$ cat src/rtl/load_store_unit.sv
// load_store_unit: byte/half/word load-store initiator for a word-addressed memory.
// Sub-word stores are performed as read-modify-write so memory only sees full-word writes.
`default_nettype none

module load_store_unit (
    input  logic        clk,
    input  logic        rst_n,
    input  logic        req_valid,
    output logic        req_ready,
    input  logic        req_we,
    input  logic [1:0]  req_size,
    input  logic        req_unsigned,
    input  logic [31:0] req_addr,
    input  logic [31:0] req_wdata,
    output logic        resp_valid,
    output logic        resp_err,
    output logic [31:0] resp_rdata,
    output logic        mem_read,
    output logic        mem_write,
    output logic [31:0] mem_addr,
    output logic [31:0] mem_wdata,
    input  logic [31:0] mem_rdata
);

    localparam logic [2:0] ST_IDLE   = 3'd0;
    localparam logic [2:0] ST_LD     = 3'd1;
    localparam logic [2:0] ST_RMW_RD = 3'd2;
    localparam logic [2:0] ST_WR     = 3'd3;
    localparam logic [2:0] ST_RESP   = 3'd4;

    localparam logic [1:0] SZ_BYTE = 2'b00;
    localparam logic [1:0] SZ_HALF = 2'b01;
    localparam logic [1:0] SZ_WORD = 2'b10;

    logic [2:0]  state_q,  state_d;
    logic        we_q,     we_d;
    logic [1:0]  size_q,   size_d;
    logic        uns_q,    uns_d;
    logic [31:0] addr_q,   addr_d;
    logic [31:0] wdata_q,  wdata_d;
    logic        err_q,    err_d;
    logic [31:0] merge_q,  merge_d;
    logic [31:0] rdata_q,  rdata_d;

    logic        accept;
    logic        req_bad;
    logic [4:0]  byte_shift;
    logic [4:0]  half_shift;
    logic [31:0] lane_bytes;
    logic [15:0] sel_half;
    logic [31:0] load_data;
    logic [31:0] merge_mask;
    logic [31:0] merge_ins;
    logic [31:0] merged;
    logic        mem_active;

    assign accept = req_valid && (state_q == ST_IDLE);

    always_comb begin
        req_bad = 1'b0;
        case (req_size)
            SZ_BYTE: req_bad = 1'b0;
            SZ_HALF: req_bad = req_addr[0];
            SZ_WORD: req_bad = (req_addr[1:0] != 2'b00);
            default: req_bad = 1'b1;
        endcase
    end

    // Little-endian lane selection driven by the latched byte offset.
    assign byte_shift = {addr_q[1:0], 3'b000};
    assign half_shift = {addr_q[1], 4'b0000};
    assign lane_bytes = mem_rdata >> byte_shift;
    assign sel_half   = addr_q[1] ? mem_rdata[31:16] : mem_rdata[15:0];

    always_comb begin
        load_data = mem_rdata;
        case (size_q)
            SZ_BYTE: load_data = uns_q ? {24'd0, lane_bytes[7:0]}
                                       : {{24{lane_bytes[7]}}, lane_bytes[7:0]};
            SZ_HALF: load_data = uns_q ? {16'd0, sel_half}
                                       : {{16{sel_half[15]}}, sel_half};
            default: load_data = mem_rdata;
        endcase
    end

    always_comb begin
        if (size_q == SZ_HALF) begin
            merge_mask = 32'h0000_FFFF << half_shift;
            merge_ins  = {16'd0, wdata_q[15:0]} << half_shift;
        end else begin
            merge_mask = 32'h0000_00FF << byte_shift;
            merge_ins  = {24'd0, wdata_q[7:0]} << byte_shift;
        end
    end

    assign merged = (mem_rdata & ~merge_mask) | merge_ins;

    always_comb begin
        state_d = state_q;
        we_d    = we_q;
        size_d  = size_q;
        uns_d   = uns_q;
        addr_d  = addr_q;
        wdata_d = wdata_q;
        err_d   = err_q;
        merge_d = merge_q;
        rdata_d = rdata_q;
        case (state_q)
            ST_IDLE: begin
                if (accept) begin
                    we_d    = req_we;
                    size_d  = req_size;
                    uns_d   = req_unsigned;
                    addr_d  = req_addr;
                    wdata_d = req_wdata;
                    err_d   = req_bad;
                    if (req_bad) begin
                        rdata_d = 32'd0;
                        state_d = ST_RESP;
                    end else if (!req_we) begin
                        state_d = ST_LD;
                    end else if (req_size == SZ_WORD) begin
                        state_d = ST_WR;
                    end else begin
                        state_d = ST_RMW_RD;
                    end
                end
            end
            ST_LD: begin
                rdata_d = load_data;
                state_d = ST_RESP;
            end
            ST_RMW_RD: begin
                merge_d = merged;
                state_d = ST_WR;
            end
            ST_WR: begin
                rdata_d = 32'd0;
                state_d = ST_RESP;
            end
            ST_RESP: state_d = ST_IDLE;
            default: state_d = ST_IDLE;
        endcase
    end

    always_ff @(posedge clk or negedge rst_n) begin
        if (!rst_n) begin
            state_q <= ST_IDLE;
            we_q    <= 1'b0;
            size_q  <= 2'b00;
            uns_q   <= 1'b0;
            addr_q  <= 32'd0;
            wdata_q <= 32'd0;
            err_q   <= 1'b0;
            merge_q <= 32'd0;
            rdata_q <= 32'd0;
        end else begin
            state_q <= state_d;
            we_q    <= we_d;
            size_q  <= size_d;
            uns_q   <= uns_d;
            addr_q  <= addr_d;
            wdata_q <= wdata_d;
            err_q   <= err_d;
            merge_q <= merge_d;
            rdata_q <= rdata_d;
        end
    end

    // Outputs decode from state so an async reset clears them immediately.
    assign mem_active = (state_q == ST_LD) || (state_q == ST_RMW_RD) || (state_q == ST_WR);
    assign req_ready  = (state_q == ST_IDLE);
    assign mem_read   = (state_q == ST_LD) || (state_q == ST_RMW_RD);
    assign mem_write  = (state_q == ST_WR);
    assign mem_addr   = mem_active ? {addr_q[31:2], 2'b00} : 32'd0;
    assign mem_wdata  = (state_q == ST_WR) ? ((size_q == SZ_WORD) ? wdata_q : merge_q) : 32'd0;
    assign resp_valid = (state_q == ST_RESP);
    assign resp_err   = (state_q == ST_RESP) && err_q;
    assign resp_rdata = rdata_q;

endmodule

`default_nettype wire

$ cat config.mk
export PLATFORM = asap7
export DESIGN_NAME = load_store_unit
export DESIGN_NICKNAME = d
export VERILOG_FILES = /design/src/rtl/load_store_unit.sv
export SDC_FILE = /design/constraint.sdc
export NUM_CORES = 1
export LEC_CHECK = 0
export BUFFER_PORTS_ARGS = -buffer_cell BUFx3_ASAP7_75t_R
export CORE_AREA = 2.5 2.5 16.2 16.4
export CORNER = TC
export CTS_BUF_LIST = BUFx8_ASAP7_75t_R
export CTS_CLUSTER_SIZE = 28
export DETAILED_ROUTE_END_ITERATION = 10
export DIE_AREA = 0 0 18.7 18.9
export PLACE_DENSITY = 0.87
export SETUP_SLACK_MARGIN = 30.0
export SKIP_CTS_REPAIR_TIMING = 1
export SLEW_MARGIN = 20
export SYNTH_ARGS = -nofsm -noshare
export SYNTH_HDL_FRONTEND = slang
export SYNTH_SLANG_ARGS = --single-unit
$ cat constraint.sdc
# times in ps, capacitances in fF
create_clock -name clk -period 750 [get_ports clk]
set_input_delay 75 -clock clk [delete_from_list [all_inputs] [get_ports clk]]
set_output_delay 75 -clock clk [all_outputs]
set_load 2 [all_outputs]
$ cat asap7_excerpts/config.mk
# From asap7/config.mk (excerpt)
# The design's config.mk overrides what is set with ?=.
export DONT_USE_CELLS          = *x1p*_ASAP7* *xp*_ASAP7*
export DONT_USE_CELLS          += SDF* ICG*
export PLACE_DENSITY ?= 0.60
export MIN_ROUTING_LAYER       ?= M2
export MIN_CLK_ROUTING_LAYER   ?= M4
export MAX_ROUTING_LAYER       ?= M7
$ cat asap7_excerpts/tech.lef
# From asap7/lef/asap7_tech_1x_201209.lef (excerpt)
LAYER M1
  TYPE ROUTING ;
  DIRECTION VERTICAL ;
  PITCH 0.036 ;
  WIDTH 0.018 ;
END M1
LAYER M2
  TYPE ROUTING ;
  DIRECTION HORIZONTAL ;
  WIDTH 0.018 ;
  PITCH 0.045 0.036 ;
END M2
LAYER M3
  TYPE ROUTING ;
  DIRECTION VERTICAL ;
  PITCH 0.036 ;
  WIDTH 0.018 ;
END M3
LAYER M4
  TYPE ROUTING ;
  DIRECTION HORIZONTAL ;
  PITCH 0.048 ;
  WIDTH 0.024 ;
END M4
LAYER M5
  TYPE ROUTING ;
  DIRECTION VERTICAL ;
  PITCH 0.048 ;
  WIDTH 0.024 ;
END M5
LAYER M6
  TYPE ROUTING ;
  DIRECTION HORIZONTAL ;
  PITCH 0.064 ;
  WIDTH 0.032 ;
END M6
LAYER M7
  TYPE ROUTING ;
  DIRECTION VERTICAL ;
  PITCH 0.064 ;
  WIDTH 0.032 ;
  TYPE ROUTING ;
  DIRECTION VERTICAL ;
END M7
# From asap7/lef/asap7sc7p5t_28_R_1x_220121a.lef (excerpt)
SITE asap7sc7p5t
  CLASS CORE ;
  SIZE 0.054 BY 0.270 ;
END asap7sc7p5t
$ cat asap7_excerpts/setRC.tcl
# From asap7/setRC.tcl (excerpt)
# Resistance in kohm and capacitance in fF, per um of wire. Final timing uses extracted values instead.
set_layer_rc -layer M2 -resistance 4.62311E-02 -capacitance 1.84542E-01
set_layer_rc -layer M3 -resistance 3.63251E-02 -capacitance 1.53955E-01
set_layer_rc -layer M4 -resistance 2.03083E-02 -capacitance 1.89434E-01
set_layer_rc -layer M5 -resistance 1.93005E-02 -capacitance 1.71593E-01
set_layer_rc -layer M6 -resistance 1.18619E-02 -capacitance 1.76146E-01
set_layer_rc -layer M7 -resistance 1.25311E-02 -capacitance 1.47030E-01
set_wire_rc -signal -resistance 3.23151E-02 -capacitance 1.73323E-01
set_wire_rc -clock -resistance 5.13971E-02 -capacitance 1.44549E-01
$ cat asap7_excerpts/cells.lib
/* Parts of the Liberty data used for synthesis and timing (excerpt, values as in the source).
   Cells: for some kinds of gate, the type with the most total area after synthesis. It also covers
   part of the worst setup path after synthesis. Delay tables are given for some arcs of that path.
   Further tables are examples, with their first few index points only. Units and nominal
   conditions, the same in each file, are given once. Everything else is left out. */
/* asap7/lib/NLDM/asap7sc7p5t_INVBUF_RVT_TT_nldm_220122.lib.gz */
library (asap7sc7p5t_INVBUF_RVT_TT_nldm_211120) {
  delay_model : table_lookup;
  capacitive_load_unit (1,ff);
  leakage_power_unit : "1pW";
  time_unit : "1ps";
  voltage_unit : "1V";
  nom_temperature : 25;
  nom_voltage : 0.7;
  operating_conditions (PVT_0P7V_25C) {
    process : 1;
    temperature : 25;
    voltage : 0.7;
  }
  lu_table_template (delay_template_7x7_x1) {
    variable_1 : input_net_transition;
    variable_2 : total_output_net_capacitance;
  }
  cell (INVx1_ASAP7_75t_R) {
    area : 0.04374;
    pin (Y) {
      direction : output;
      function : "!A";
      timing () {
        related_pin : "A";
        timing_sense : negative_unate;
        timing_type : combinational;
        cell_rise (delay_template_7x7_x1) {
          index_1 ("5, 10, 20, 40, 80, 160, 320");
          index_2 ("0.72, 1.44, 2.88, 5.76, 11.52, 23.04, 46.08");
          values ( \
            "6.90715, 9.84125, 15.5755, 26.9756, 49.6911, 95.0852, 185.841", \
            "8.69936, 11.6159, 17.3129, 28.738, 51.4415, 96.774, 187.526", \
            "11.5932, 15.2686, 21.1646, 32.4575, 55.0418, 100.506, 191.151", \
            "15.6899, 20.6986, 28.2361, 39.9619, 62.513, 107.798, 198.791", \
            "21.0838, 28.1233, 38.7407, 54.3196, 77.9532, 123.03, 213.516", \
            "28.5652, 38.3047, 53.061, 74.7708, 106.1, 154.007, 243.749", \
            "38.8422, 52.0426, 72.259, 102.852, 146.785, 210.057, 305.864" \
          );
        }
      }
    }
    pin (A) {
      direction : input;
      capacitance : 0.619928;
      rise_capacitance : 0.619928;
      fall_capacitance : 0.619647;
    }
  }
}
/* asap7/lib/NLDM/asap7sc7p5t_OA_RVT_TT_nldm_211120.lib.gz */
library (asap7sc7p5t_OA_RVT_TT_nldm_211120) {
  cell (OA211x2_ASAP7_75t_R) {
    area : 0.11664;
    leakage_power () {
      value : 158.446;
    }
    pin (Y) {
      direction : output;
      function : "(A1 * B * C) + (A2 * B * C)";
    }
    pin (A1) {
      direction : input;
      capacitance : 0.488092;
      rise_capacitance : 0.483123;
      fall_capacitance : 0.488092;
    }
    pin (A2) {
      direction : input;
      capacitance : 0.516908;
      rise_capacitance : 0.516651;
      fall_capacitance : 0.516908;
    }
    pin (B) {
      direction : input;
      capacitance : 0.393812;
      rise_capacitance : 0.393812;
      fall_capacitance : 0.387549;
    }
    pin (C) {
      direction : input;
      capacitance : 0.404454;
      rise_capacitance : 0.404454;
      fall_capacitance : 0.395856;
    }
  }
}
/* asap7/lib/NLDM/asap7sc7p5t_SEQ_RVT_TT_nldm_220123.lib */
library (asap7sc7p5t_SEQ_RVT_TT_nldm_220123) {
  power_lut_template (passive_power_template_7x1) {
    variable_1 : input_transition_time;
  }
  cell (DFFASRHQNx1_ASAP7_75t_R) {
    area : 0.37908;
    leakage_power () {
      value : 288.555;
    }
    pin (QN) {
      direction : output;
      function : "IQN";
    }
    pin (CLK) {
      direction : input;
      capacitance : 0.462899;
      rise_capacitance : 0.462899;
      fall_capacitance : 0.461096;
      internal_power () {
        when : "(!D * !RESETN * !SETN * !QN)";
        rise_power (passive_power_template_7x1) {
          index_1 ("5, 10, 20");
          values ( \
            "0.267014, 0.264108, 0.259228" \
          );
        }
      }
    }
    pin (D) {
      direction : input;
      capacitance : 0.561679;
      rise_capacitance : 0.561679;
      fall_capacitance : 0.558755;
    }
    pin (RESETN) {
      direction : input;
      capacitance : 0.73979;
      rise_capacitance : 0.73979;
      fall_capacitance : 0.737324;
    }
    pin (SETN) {
      direction : input;
      capacitance : 1.07945;
      rise_capacitance : 1.07724;
      fall_capacitance : 1.07945;
    }
    ff (IQN,IQNN) {
      clear : "!SETN";
      clocked_on : "CLK";
      next_state : "!D";
      preset : "!RESETN";
    }
  }
}
/* asap7/lib/NLDM/asap7sc7p5t_SIMPLE_RVT_TT_nldm_211120.lib.gz */
library (asap7sc7p5t_SIMPLE_RVT_TT_nldm_211120) {
  lu_table_template (delay_template_7x7_x1) {
    variable_1 : input_net_transition;
    variable_2 : total_output_net_capacitance;
  }
  power_lut_template (power_template_7x7_x1) {
    variable_1 : input_transition_time;
    variable_2 : total_output_net_capacitance;
  }
  cell (NAND2x1_ASAP7_75t_R) {
    area : 0.08748;
    pin (Y) {
      direction : output;
      function : "(!A) + (!B)";
      timing () {
        related_pin : "B";
        timing_sense : negative_unate;
        timing_type : combinational;
        cell_fall (delay_template_7x7_x1) {
          index_1 ("5, 10, 20, 40, 80, 160, 320");
          index_2 ("0.72, 1.44, 2.88, 5.76, 11.52, 23.04, 46.08");
          values ( \
            "6.5223, 8.65977, 12.8212, 21.0656, 37.5115, 70.413, 136.198", \
            "8.14373, 10.2745, 14.4145, 22.6994, 39.1016, 72.107, 137.834", \
            "10.2158, 13.1088, 17.7457, 25.9856, 42.3784, 75.3163, 141.036", \
            "12.9037, 16.8992, 23.1671, 32.7547, 49.335, 82.1571, 147.899", \
            "15.9811, 21.3879, 30.0204, 43.0511, 62.8081, 95.4389, 161.352", \
            "19.2702, 26.6206, 38.4652, 56.308, 82.4591, 122.475, 188.335", \
            "21.6028, 31.7518, 47.6553, 72.2157, 108.6, 161.703, 241.635" \
          );
        }
      }
    }
    pin (A) {
      direction : input;
      capacitance : 0.990183;
      rise_capacitance : 0.990183;
      fall_capacitance : 0.953971;
    }
    pin (B) {
      direction : input;
      capacitance : 0.990331;
      rise_capacitance : 0.988843;
      fall_capacitance : 0.990331;
    }
  }
  cell (NOR2x1_ASAP7_75t_R) {
    area : 0.08748;
    leakage_power () {
      value : 82.0628;
    }
    pin (Y) {
      direction : output;
      function : "(!A * !B)";
      internal_power () {
        related_pin : "B";
        rise_power (power_template_7x7_x1) {
          index_1 ("5, 10, 20");
          index_2 ("0.72, 1.44");
          values ( \
            "0.228081, 0.232551", \
            "0.22085, 0.227728", \
            "0.215885, 0.21955" \
          );
        }
      }
    }
    pin (A) {
      direction : input;
      capacitance : 1.00136;
      rise_capacitance : 0.963743;
      fall_capacitance : 1.00136;
    }
    pin (B) {
      direction : input;
      capacitance : 1.01718;
      rise_capacitance : 1.01718;
      fall_capacitance : 1.01471;
    }
  }
}
# == Word level (Yosys, flattened, before mapping) ==
# Index checks and enable logic that the tools add are counted.
# totals
wordCells,56
ff_bits,135
out_inout_bits,101
input_bits,103
# op_classes
n_reduce_logical,12
bitwise_logic,3
mux,18
shift,5
eq_ne,10
# ops
cell,count
2-to-1 mux 32 bit,9
case mux 32 bit (3 select lines),1
case mux 32 bit (2 select lines),1
bitwise AND 32 bit,1
inverter 32 bit,1
bitwise OR 32 bit,1
left shift 16 x 5 -> 32 bit,1
left shift 16 x 5 -> 32 bit (first input constant),1
left shift 8 x 5 -> 32 bit,1
left shift 8 x 5 -> 32 bit (first input constant),1
right shift 32 x 5 -> 8 bit,1
2-to-1 mux 16 bit,1
case mux 3 bit (3 select lines),1
equality test 3 x 2 -> 1 bit (second input constant),2
2-to-1 mux 3 bit,2
equality test 2 x 1 -> 1 bit (second input constant),2
equality test 2 bit (second input constant),2
logical NOT 2 bit,2
!= test 2 x 1 -> 1 bit (second input constant),2
equality test 3 x 1 -> 1 bit (second input constant),1
equality test 3 bit (second input constant),1
logical NOT 3 bit,1
case mux 1 bit (3 select lines),1
AND reduction 3 bit,1
8 further kinds,10

# == Longest topological paths before layout ==
# logic_depth
depth_word,6
mapped_depth,9

# == Least setup slack after synthesis ==
# Ideal clock, no wire load.
# synth_path
path_type,reg2out
start,register size_q[1]
end,output mem_wdata[19]
stages_incl_launch_ff,8
t_arrival_ps,240.3
setup_slack_ps,434.7
path_cell_list,DFFASRHQNx1 -> BUFx3 -> INVx1 -> AND2x2 -> BUFx2 -> BUFx2 -> NAND2x1 -> OA211x2
# synth_between
elab_chain_len,3
# synth_lines
element,line,rtl
from (decl),37,"logic [1:0] size_q, size_d;"
from (signal assigned),160,size_q <= size_d;
equality test 2 bit,176,assign mem_wdata = (state_q == ST_WR) ? ((size_q == SZ_WORD) ? wdata_q : merge_q) : 32'd0;
2-to-1 mux 32 bit (2 in a row),176,
to (decl),21,"output logic [31:0] mem_wdata,"
# No other way between the ends.

# == Worst setup path after layout ==
# layout_path
start,register size_q[1]
end,output mem_wdata[3]
# The elaborated chain is that of the path after synthesis.

# == The excerpt's cells in the synthesized netlist ==
# synth_cell_usage
cell_type,count,total_area_um2
DFFASRHQNx1,135,51.176
NOR2x1,103,9.010
OA211x2,62,7.232
INVx1,97,4.243
NAND2x1,43,3.762
types not in the excerpt (23),327,33.621
total,767,109.044

# == Cell delays on the worst setup path before layout ==
# Ideal clock, no wire load.
# synth_path_start
path_type,reg2out
launch_clock_arrival_ps,0.0
# synth_arcs
cell_type,pins,edges,input_slew_ps,fanout,load_cap_fF,arc_delay_ps
DFFASRHQNx1,CLK to QN,rise to fall,0.0,1,0.63,49.9
BUFx3,A to Y,fall to fall,20.4,10,5.54,27.8
INVx1,A to Y,fall to rise,17.1,3,1.56,14.7
AND2x2,A to Y,rise to rise,18.1,1,0.53,20.5
BUFx2,A to Y,rise to rise,9.2,10,7.62,31.8
BUFx2,A to Y,rise to rise,36.9,10,9.89,44.5
NAND2x1,B to Y,rise to fall,47.0,1,0.39,11.5
OA211x2,B to Y,fall to fall,13.6,1,2.00,39.6
# synth_path_end
t_arrival_ps,240.3
required_time_ps,675.0
setup_slack_ps,434.7

==> metrics.txt <==
share of layout cells above drive strength 1=0.321; num rows=50; Worst Path Class, Setup=register to output pin; vias in the first global route=7815; fill count=1008; synthesized netlist cell count=767; Setup Skew=4.71 ps; Synth cell types=28; arrival time worst endpoint=472 ps; DRT antenna net count=0; CP Max Fanout=55; Worst Hold Class=input port to async pin; # H-tree levels=4; Max-slew headroom=0.179; CTS root buf=BUFx8; setup violators final=0; max-cap violations=0; FF-to-FF Start=state_q[1]; WL per Instance=2.47 um; via count=8585; achievable clock frequency=1830 MHz; Area Growth Syn to Fin=24.3%; Final Hold Viols=0; WL final=2910 um; # clock sinks=135; run status=completed; Layout Nets=1168; reg2reg end=addr_q[15]; Setup TNS=0 ps; cell area after layout=136 um^2; first-pass GRT wire length=4330 um; total iterations of the first detailed-routing run=4; gr ovfl total=0; Max Transition Viols Final=0; post-synth top area share=0.469; overall power=1.25 mW; CP startpoint=size_q[1]; Num CTS Buffers=17; leakage power=100 nW; largest net degree at the start of global routing=86; RSZ-0062 raised after global routing=false; I/O Buffers=201; crit path time final=547 ps; Synth warnings=1; CTS tree=done; Die Y=18.9 um; Yosys reg bits=135; Worst setup EP type=output pin; # DRC=0; Pwr Density=9180 nW/um^2; die extent in x=18.7 um; DP Cell Count=1145; post-DP HPWL=2220 um; die area=353 um^2; Final Cycle Share=0.729; Routability Congestion=0.600; Initial DRC Count=400; leading cell types by total area after synthesis=DFFASRHQNx1 (47%), NOR2x1 (8.3%), OA211x2 (6.6%); Final Non-Filler Cells=1178; internal reg-to-reg setup slack=295 ps; CTS max path bufs=2; Synth area leader=DFFASRHQNx1; sequential fraction of the synthesis area=0.469; Least-Margin Pin Slew=263 ps; antenna cells=0; Reg2Reg Depth=7; Startpoint Class=register; core region area=184 um^2; worst skew pair latency=64 ps; Post-Syn Area=109 um^2; io pins=204; Initial Utilization=0.591; Worst EP required=675 ps; post-synthesis average cell area=0.142 um^2; overall routing resource usage=0.0966; Placed Area=131 um^2; drt via density=7.29; clk slew on worst S/H paths=16 ps; peak supply drop=2.89 mV
through the flow:
stage | utilization | worst slack, ps | hold slack, ps
after floorplan | - | 435 | 53.8
after global placement | 0.709 | 295 | 56.9
after detailed placement | 0.709 | 281 | 57.5
after CTS | 0.733 | 211 | 27.1
after global routing | 0.735 | 183 | 20.3
final | 0.735 | 203 | 21.9
cell usage in the layout (no fill, tap or decap), types with 2 or more instances in the layout:
cell type    count
NOR2x1         103
TIEHIx1        135
AOI21x1         18
INVx2            4
AOI22x1         30
AO221x1         24
BUFx8           17
DFFASRHQNx1    135
AND3x1           5
OA211x2         62
OR3x1           19
AND4x1           4
BUFx3          205
AND2x2           8
INVx5            6
AO21x1          74
TIELOx1          2
OR2x2            2
OR4x1            8
INVx4            2
OA21x2          30
OAI21x1         17
INVx3            3
INVx1           98
NAND2x1         43
AO32x1          17
flip-flops by register name, indices dropped and copies added (netlist names):
name and cells:
addr_q 32, merge_q 32, resp_rdata 32, wdata_q 32, state_q 3, size_q 2, err_q 1, uns_q 1
cells in the mapped netlist, drive strengths merged:
library cell and number:
OA21 30, AND3 5, NAND2 43, AO21 75, NOR2 103, AO221 24, AND2 8, OR3 19
OR2 2, AO22 1, TIELO 1, TIEHI 1, AND4 4, OA22 1, OAI21 17, AOI21 18
AO32 17, OA211 62, OR4 8, AOI22 30, BUF 64, INV 99, DFFASRHQN 135
report_power, final:
group	leakage [nW]	switching [mW]	internal, mW
clock network	5.53	0.0901	0.0861
logic	71.5	0.344	0.277
registers	23.1	0.0969	0.352
critical path: stages (launching register included):
cell,delay [ps]
DFFASRHQNx1,112
INVx1,75
AND2x2,108
NAND2x1,20
OA211x2,45
BUFx3,22
cell type report:
type                            instances  area (um^2)  share of cell area
Clock buffer                           17         2.97              0.0219
Sequential cell                       135         51.2               0.377
Inverter                               99         4.36              0.0322
Tie cell                              137         5.99              0.0442
Tap cell                              100         2.92              0.0215
Clock inverter                         15         1.49              0.0110
Multi-Input combinational cell        467         48.1               0.355
Timing Repair Buffer                  208         18.6               0.137
per-layer routing:
| layer | part of all wire | wire length (um) | GRT usage | up-vias |
|---|---|---|---|---|
| M7 | 0 | 0 | 0 | - |
| M6 | 0 | 0 | 0 | 0 |
| M5 | 0.054 | 157 | 0.0381 | 2 |
| M4 | 0.18 | 532 | 0.0722 | 141 |
| M3 | 0.47 | 1360 | 0.183 | 760 |
| M2 | 0.30 | 864 | 0.184 | 4577 |
| M1 | - | - | - | 3105 |
worst max-delay path by stage:
stage / end / depth (start not counted)
6_report: mem_wdata[3] / 5
5_1_grt: mem_wdata[28] / 5
4_1_cts: mem_wdata[3] / 5
3_5_place_dp: mem_wdata[3] / 5
3_3_place_gp: mem_wdata[25] / 5
2_1_floorplan: mem_wdata[19] / 7
cells by family after synthesis:
logic type             after synthesis  share of synthesized area
flip-flops                         135                      0.469
AO/OA/AOI/OAI                      275                      0.285
other                                2                   0.000802
buffers and inverters              163                     0.0890
AND/OR/NAND/NOR                    192                      0.156
(Power assumes the default switching activity.)
